## src/rtl/add_rr_arbiter.sv

```systemverilog
// Shared registered W-bit adder with a round-robin arbiter over NREQ valid/ready requesters.
// Results carry the winning requester's ID and drain through a single-entry valid/ready register.
module add_rr_arbiter #(
   parameter int NREQ = 4,
   parameter int W = 8,
   localparam int IDW = $clog2(NREQ)
) (
   input  logic              clk,
   input  logic              rst_n,
   input  logic [NREQ-1:0]   req_valid,
   input  logic [NREQ*W-1:0] req_a,
   input  logic [NREQ*W-1:0] req_b,
   output logic [NREQ-1:0]   req_ready,
   output logic              res_valid,
   input  logic              res_ready,
   output logic [W-1:0]      res_sum,
   output logic              res_carry,
   output logic [IDW-1:0]    res_id,
   output logic [15:0]       op_count
);

   logic [IDW-1:0] ptr;
   logic [IDW-1:0] ptr_next;
   logic [IDW-1:0] winner;
   logic           found;
   logic           free;
   logic           transfer;
   logic [W-1:0]   a_sel;
   logic [W-1:0]   b_sel;
   logic [W:0]     sum_full;
   int             idx;

   // Scan from ptr upward with explicit wrap so NREQ need not be a power of two.
   // Grants are masked during reset so no requester sees a handshake it cannot complete.
   always_comb begin
      free = ~res_valid | res_ready;
      found = 1'b0;
      winner = '0;
      idx = 0;
      req_ready = '0;
      for (int k = 0; k < NREQ; k++) begin
         idx = int'(ptr) + k;
         if (idx >= NREQ) begin
            idx = idx - NREQ;
         end
         if (!found && req_valid[idx]) begin
            found = 1'b1;
            winner = IDW'(idx);
         end
      end
      transfer = rst_n & free & found;
      if (transfer) begin
         req_ready[winner] = 1'b1;
      end
   end

   always_comb begin
      a_sel = req_a[int'(winner)*W +: W];
      b_sel = req_b[int'(winner)*W +: W];
      sum_full = {1'b0, a_sel} + {1'b0, b_sel};
      ptr_next = (int'(winner) == NREQ - 1) ? '0 : winner + IDW'(1);
   end

   // A transfer refills the slot even while the old result drains in the same cycle.
   always_ff @(posedge clk) begin
      if (!rst_n) begin
         res_valid <= 1'b0;
         res_sum <= '0;
         res_carry <= 1'b0;
         res_id <= '0;
         op_count <= '0;
         ptr <= '0;
      end else if (transfer) begin
         {res_carry, res_sum} <= sum_full;
         res_id <= winner;
         res_valid <= 1'b1;
         op_count <= op_count + 16'd1;
         ptr <= ptr_next;
      end else if (res_ready) begin
         res_valid <= 1'b0;
      end
   end

endmodule

```

## config.mk

```make
export PLATFORM = asap7
export DESIGN_NAME = add_rr_arbiter
export DESIGN_NICKNAME = d
export VERILOG_FILES = /design/src/rtl/add_rr_arbiter.sv
export SDC_FILE = /design/constraint.sdc
export NUM_CORES = 1
export LEC_CHECK = 0
export ABC_AREA = 1
export BUFFER_PORTS_ARGS = -buffer_cell BUFx3_ASAP7_75t_R
export CORE_MARGIN = 1.2
export CORE_UTILIZATION = 60
export CORNER = TC
export CTS_CLUSTER_DIAMETER = 40
export DETAILED_ROUTE_END_ITERATION = 12
export PLACE_DENSITY = 0.89
export SLEW_MARGIN = 20
export SYNTH_ARGS = -nofsm -noshare
export SYNTH_HDL_FRONTEND = slang
export SYNTH_SLANG_ARGS = --single-unit
```

## constraint.sdc

```tcl
# times in ps, capacitances in fF
create_clock -name clk -period 888 [get_ports clk]
set_clock_uncertainty 5 [all_clocks]
set_input_delay 44.4 -clock clk [delete_from_list [all_inputs] [get_ports clk]]
set_output_delay 44.4 -clock clk [all_outputs]
set_load 0.5 [all_outputs]
```

==> run_results.csv, run 1 <==
group,metric,value,unit
sta,clock.fmax,1480,MHz
global_routing,gr-usage-all-layers,9.53,%
worst_hold_path,hold_depth,3,
power,seqPwrFrac,12.5,%
power,clkPwrFrac,6.3,%
floorplan,ios,103,
setup_path,path_max_fanout,22,
route,wl_per_cell,1.55,um
power,sw_frac_of_total,52.3,%
sta,finalCritPeriodShare,76.0,%
floorplan,die_y,11.7,um
floorplan,dieArea,137,um2
setup_path,end_kind,"register",
run,maxCapViolCount,0,
clock_network,clk_path_buf_depth,2,
final_layout,areaGrowthSynthToFinish,19.5,%
sta,setup_tns,0,ps
route,vias,4318,
synthesis,netlist_area,52.1,um2
synthesis,synth.distinct_cells,29,
global_routing,grt_pass1_vias,4151,
floorplan,die-width,11.7,um
global_routing,grt_start_max_net_pins,44,
floorplan,core,82.3,um2
placement,portBuffers,102,
route,ant_nets,0,
clock_network,htree_levels,2,
clock_network,root_buffer,"BUFx2",
setup_path,cp.required,918,ps
sta,slew_headroom,32.6,%
synthesis,syn_area_per_cell,0.101,um2
synthesis,ys_ff_latch,30,
clock_network,clk_latency,52,ps
power,max-vdd-ir-drop,2.60,mV
power,p_per_area,7750,nW/um2
worst_hold_path,min_path_type,"input port to register",
global_routing,grt_first_pass_wirelength,1.78,mm
clock_network,cts_setup_buffers,0,
sta,setup_violations,0,
synthesis,synth_fp_nets,587,
clock_network,hold_buffers,0,
global_routing,grt-ovfl-total,0,
sta,slew_viol_final,0,
route,viasPerCell,6.41,
floorplan,start_util,63.4,%
final_layout,fillers,453,
final_layout,final_nets,679,
clock_network,clk_pin_slew,34,ps
power,total_power,0.483,mW
clock_network,ctsResizeCount,0,
final_layout,diodes,0,
final_layout,layout-drive-gt1-share,27.3,%
setup_path,cp.arrival,705,ps
sta,worstMarginPinSlew,216,ps
status,outcome,"finished, final reports clean",
route,drc,0,
clock_network,numCtsBuffers,5,
power,leakage,51.3,nW
power,intPower,0.230,mW
synthesis,syn_inst,515,
power,combPwrFrac,81.2,%
setup_path,reg2regPathDepth,18,
synthesis,ys_warn_count,1,
sta,period_minus_slack,675,ps
route,routed_wl,1.04,mm
setup_path,worstSetupPathType,"register to register",
clock_network,cts.sinks,30,
power,p_sw,0.253,mW
route,drtIter0Drc,94,
placement,gp_congestion,0.567,
sta,rsz0062_at_grt,"false",
placement,dp_hpwl,901,um
floorplan,num_rows,33,
setup_path,critPathLaunchType,"register",
route,dr.pass1.iters,2,
sta,hold_viol_final,0,
synthesis,ys_seq_area_share,16.8,%
clock_network,cts_tree,"built",
==> layout make-up <==
class	count	area, um2	share of cell area [%]
multi-input cells	353	36.3	58.3
clock buffers	7	0.773	1.24
repair buffers	108	9.68	15.5
inverters	109	4.80	7.70
flip-flops and latches	30	8.75	14.0
clock inverters	1	0.0729	0.117
well taps	66	1.92	3.09
==> cell families (layout without fill, tap and decap cells) <==
kind of cell,count (synthesis),in the layout,share of synthesized area (%)
xor gates and xnor gates,15,15,4.67
AOI/OAI and AO/OA,157,157,33.8
and+or+nand+nor,180,180,30.8
DFF,30,30,16.8
adders and majority gates,1,1,0.391
buffers and inverters,132,225,13.6
==> power by group through the flow <==
stage | Combinational [mW] | Clock, mW | Sequential, mW
2_1_floorplan | 0.353 | 0 | 0.0599
3_3_place_gp | 0.386 | 0 | 0.0620
3_5_place_dp | 0.393 | 0 | 0.0622
4_1_cts | 0.393 | 0.0306 | 0.0604
5_1_grt | 0.412 | 0.0320 | 0.0610
6_report | 0.392 | 0.0304 | 0.0604
==> per-layer routing <==
metal,wire (um),global-route usage (%),vias to the layer above
M4,106,3.57,56
M2,378,20.1,2265
M7,0,0,-
M3,500,19.4,219
M1,-,-,1778
M5,59,3.23,0
M6,0,0,0
==> stage by stage <==
step	util, %	cell area (um2)	hold slack (ps)	worst slack [ps]	instances
floorplan	-	52.1	46.4	398	515
global placement	74.4	61.2	47.9	246	664
detailed placement	74.7	61.5	50.3	231	666
CTS	75.7	62.3	10.8	225	674
global route	75.7	62.3	7.36	193	674
finish	75.7	62.3	11.7	213	674
==> cells in the mapped netlist (all sizes together) <==
library cell / number / area, um2
OR4: 1 / 0.102
AND3: 12 / 1.05
NAND2: 61 / 5.39
OA21: 17 / 1.74
OR3: 2 / 0.175
AO21: 18 / 1.57
XNOR2: 2 / 0.335
AOI21: 59 / 6.88
OAI21: 57 / 6.65
FA: 1 / 0.204
OAI22: 2 / 0.292
NOR2: 87 / 7.67
XOR2: 13 / 2.10
OR2: 3 / 0.262
INV: 109 / 4.80
AND2: 10 / 0.875
DFFHQN: 30 / 8.75
AND5: 2 / 0.233
OA211: 4 / 0.467
NOR3: 2 / 0.321
BUF: 23 / 2.27
==> path summary, 6_finish.rpt <==
check                               start                      end  slack, ps
setup / recovery      ptr[0]$_SDFFE_PN0P_  res_sum[4]$_SDFFE_PN0P_        213
hold / removal                  res_ready   res_valid$_SDFFE_PN0P_         12
setup reg to reg      ptr[0]$_SDFFE_PN0P_  res_sum[4]$_SDFFE_PN0P_        213
hold reg to reg   res_sum[1]$_SDFFE_PN0P_  res_sum[1]$_SDFFE_PN0P_         50
==> registers in the layout (all words and copies together) (netlist names) <==
register,count
op_count,16
res_sum,8
res_carry,1
res_valid,1
res_id,2
ptr,2
==> placed cells by master (no fill, tap or decap), drive strengths merged <==
master / Yosys / final
BUF: 23 / 115
INV: 109 / 110
NOR2: 87 / 87
NAND2: 61 / 61
AOI21: 59 / 59
OAI21: 57 / 57
DFFHQN: 30 / 30
AO21: 18 / 18
OA21: 17 / 17
XOR2: 13 / 13
AND3: 12 / 12
AND2: 10 / 10
OA211: 4 / 4
OR2: 3 / 3
NOR3: 2 / 2
OAI22: 2 / 2
AND5: 2 / 2
OR3: 2 / 2
XNOR2: 2 / 2
OR4: 1 / 1
FA: 1 / 1
==> critical path, stage by stage, from the launching register on <==
cell      delay, ps
DFFHQNx1        123
NAND2x1          60
INVx1            26
NOR2x1           16
NAND2x1          19
NOR2x1           15
NAND2x1          15
NAND2x1          86
BUFx6f           55
AOI21x1          18
OAI21x1          21
NAND2x1          19
NAND2x1          19
INVx1            19
FAx1             38
NOR3x1           35
NOR2x1           16
XOR2x2           29
AOI21x1          11
Power figures use the tool's default switching activity.
==> run 2: changes to the inputs <==
--- a/config.mk
+++ b/config.mk
@@ -8,11 +8,11 @@
 export ABC_AREA = 1
 export BUFFER_PORTS_ARGS = -buffer_cell BUFx3_ASAP7_75t_R
 export CORE_MARGIN = 1.2
-export CORE_UTILIZATION = 60
+export CORE_UTILIZATION = 55
 export CORNER = TC
 export CTS_CLUSTER_DIAMETER = 40
 export DETAILED_ROUTE_END_ITERATION = 12
-export PLACE_DENSITY = 0.89
+export PLACE_DENSITY = 0.83
 export SLEW_MARGIN = 20
 export SYNTH_ARGS = -nofsm -noshare
 export SYNTH_HDL_FRONTEND = slang
==> constraint.sdc (replaced) <==
# times in ps, capacitances in fF
create_clock -name clk -period 640 [get_ports clk]
set_clock_uncertainty 5 [all_clocks]
set_input_delay 32 -clock clk [delete_from_list [all_inputs] [get_ports clk]]
set_output_delay 32 -clock clk [all_outputs]
set_load 0.5 [all_outputs]
==> run 2 against run 1 <==
Cell count up 1.5%. Non-clock buffer count up 6. Worst hold slack worse by 10 ps. First-iteration DRC count fell by 8.5%. Via count fell by 3.8%. Critical path depth is the same. Core utilization fell by 7.1 points. Clock power rose by 7.2%. Critical path type unchanged. Largest cell class unchanged.
==> run_results.csv, run 2 (same netlist as run 1, synthesis figures left out) <==
group,metric,value,unit
global_routing,m2_usage,19.8,%
global_routing,grt-ovfl-total,0,
final_layout,areaGrowthSynthToFinish,20.2,%
placement,gp_congestion,0.553,
global_routing,grt_util_m4,4.15,%
sta,hold_ws,1.63,ps
clock_network,clk_path_buf_depth,2,
route,wl_per_cell,1.52,um
setup_path,end_kind,"register",
power,max-vdd-ir-drop,3.97,mV
final_layout,largest_reg_flops,16,
setup_path,cp.arrival,628,ps
clock_network,clk_pin_slew,32,ps
final_layout,final_nets,685,
final_layout,layout-drive-gt1-share,28.0,%
floorplan,ios,103,
final_layout,mostFrequentLayoutCell,"BUFx3",
clock_network,cts.sinks,30,
sta,period_minus_slack,596,ps
placement,portBuffers,102,
floorplan,die_y,12.1,um
setup_path,cpPeakStageDelay,105,ps
clock_network,htree_levels,2,
final_layout,post-route-util,68.6,%
route,dr.pass1.iters,4,
status,outcome,"finished, final reports clean",
route,drc,0,
route,routed_wl,1.04,mm
worst_hold_path,min_path_type,"input port to register",
global_routing,top_usage_layer,"M2",
sta,worstMarginPinSlew,158,ps
route,viasPerCell,6.07,
setup_path,cp.required,672,ps
setup_path,worstSetupPathType,"register to register",
sta,slew_headroom,50.5,%
setup_path,path_max_fanout,38,
clock_network,numCtsBuffers,5,
global_routing,grt_pass1_vias,4095,
setup_path,crit_path_cell_trace,"BUFx3 > NAND2x1 > INVx1 > NOR2x1 > NAND2x1 > OAI21x1 > NAND2x1 > BUFx3 > AOI21x1 > OAI21x1 > NAND2x1 > NAND2x1 > INVx1 > FAx1 > NOR3x1 > NOR2x1 > XOR2x2 > AOI21x1",
sta,clock.fmax,1680,MHz
sta,hold_viol_final,0,
sta,slew_viol_final,0,
global_routing,grt_start_max_net_pins,39,
global_routing,grtUsagem3,16.0,%
sta,setup_tns,0,ps
clock_network,root_buffer,"BUFx2",
floorplan,num_rows,35,
power,total_power,0.665,mW
global_routing,grt_first_pass_wirelength,1.78,mm
run,maxCapViolCount,0,
sta,setup_violations,0,
floorplan,core,91.3,um2
floorplan,start_util,57.1,%
final_layout,diodes,0,
global_routing,gr-usage-all-layers,8.78,%
placement,dp_hpwl,900,um
final_layout,regMostFlops,"op_count",
floorplan,die-width,12.1,um
clock_network,cts_tree,"built",
floorplan,dieArea,147,um2
power,p_per_area,10600,nW/um2
setup_path,critPathLaunchType,"register",
setup_path,cpMostUsedCell,"NAND2x1",
route,ant_nets,0,
sta,rsz0062_at_grt,"false",
final_layout,layout.cells.most_common_list,"BUFx3, INVx1, NOR2x1",
route,drtIter0Drc,86,
route,vias,4153,
sta,finalCritPeriodShare,93.1,%
sta,setup_ws,44.0,ps
final_layout,largestRegisters,"op_count: 16 flops, res_sum: 8 flops",
setup_path,crit_slowest_cell,"DFFHQNx1",
power,leakage,51.5,nW
clock_network,cts_setup_buffers,0,
placement,dp_slack,49.1,ps
setup_path,path_delay_family,"simple AND/OR/NAND/NOR gates",
setup_path,crit_buf_inv,4,
clock_network,clk_latency,51,ps
==> run 2: metal layers <==
metal	part of all wire, %	routed length, um
M2	38	396
M3	45	470
M4	11	109
M5	5.9	61
M6	0	0
M7	0	0
==> run 2: through the flow <==
step                      instances  area, um2
after floorplan                 515       52.1
final                           684       62.7
after global placement          675       62.0
after detailed placement        675       62.0
after global routing            684       62.7
after CTS                       684       62.7
==> run 2: path summary, 6_finish.rpt <==
check | from | to | slack, ps | cells past startpoint
max | ptr[0]$_SDFFE_PN0P_ | res_sum[4]$_SDFFE_PN0P_ | 44 | 18
min | rst_n | op_count[11]$_SDFFE_PN0P_ | 2 | 3
max reg2reg | ptr[0]$_SDFFE_PN0P_ | res_sum[4]$_SDFFE_PN0P_ | 44 | 18
min reg2reg | res_sum[1]$_SDFFE_PN0P_ | res_sum[1]$_SDFFE_PN0P_ | 47 | 1
==> run 2: cell type report <==
class                      count  area, um2
clock inverter                 2      0.146
fill                         523       28.7
timing repair buffer         114       10.1
sequential                    30       8.75
tap                           70       2.04
multi-input combinational    353       36.3
inverter                     109       4.80
clock buffer                   6      0.481
==> run 2: tightest hold or removal path: stages <==
cell	delay (ps)
BUFx3	25
OAI21x1	11
AOI21x1	8
==> run 2: power by group <==
group / switching [mW] / internal [mW] / leakage [nW]
Combinational: 0.325 / 0.224 / 44.1
Sequential: 0.00770 / 0.0751 / 6.70
Clock: 0.0205 / 0.0121 / 0.631
==> run 2: what timing repair did <==
action | in CTS | in global routing
endpoints found under the hold margin | 1 | 0
hold buffers | 1 | 0
resized for setup | 0 | 0
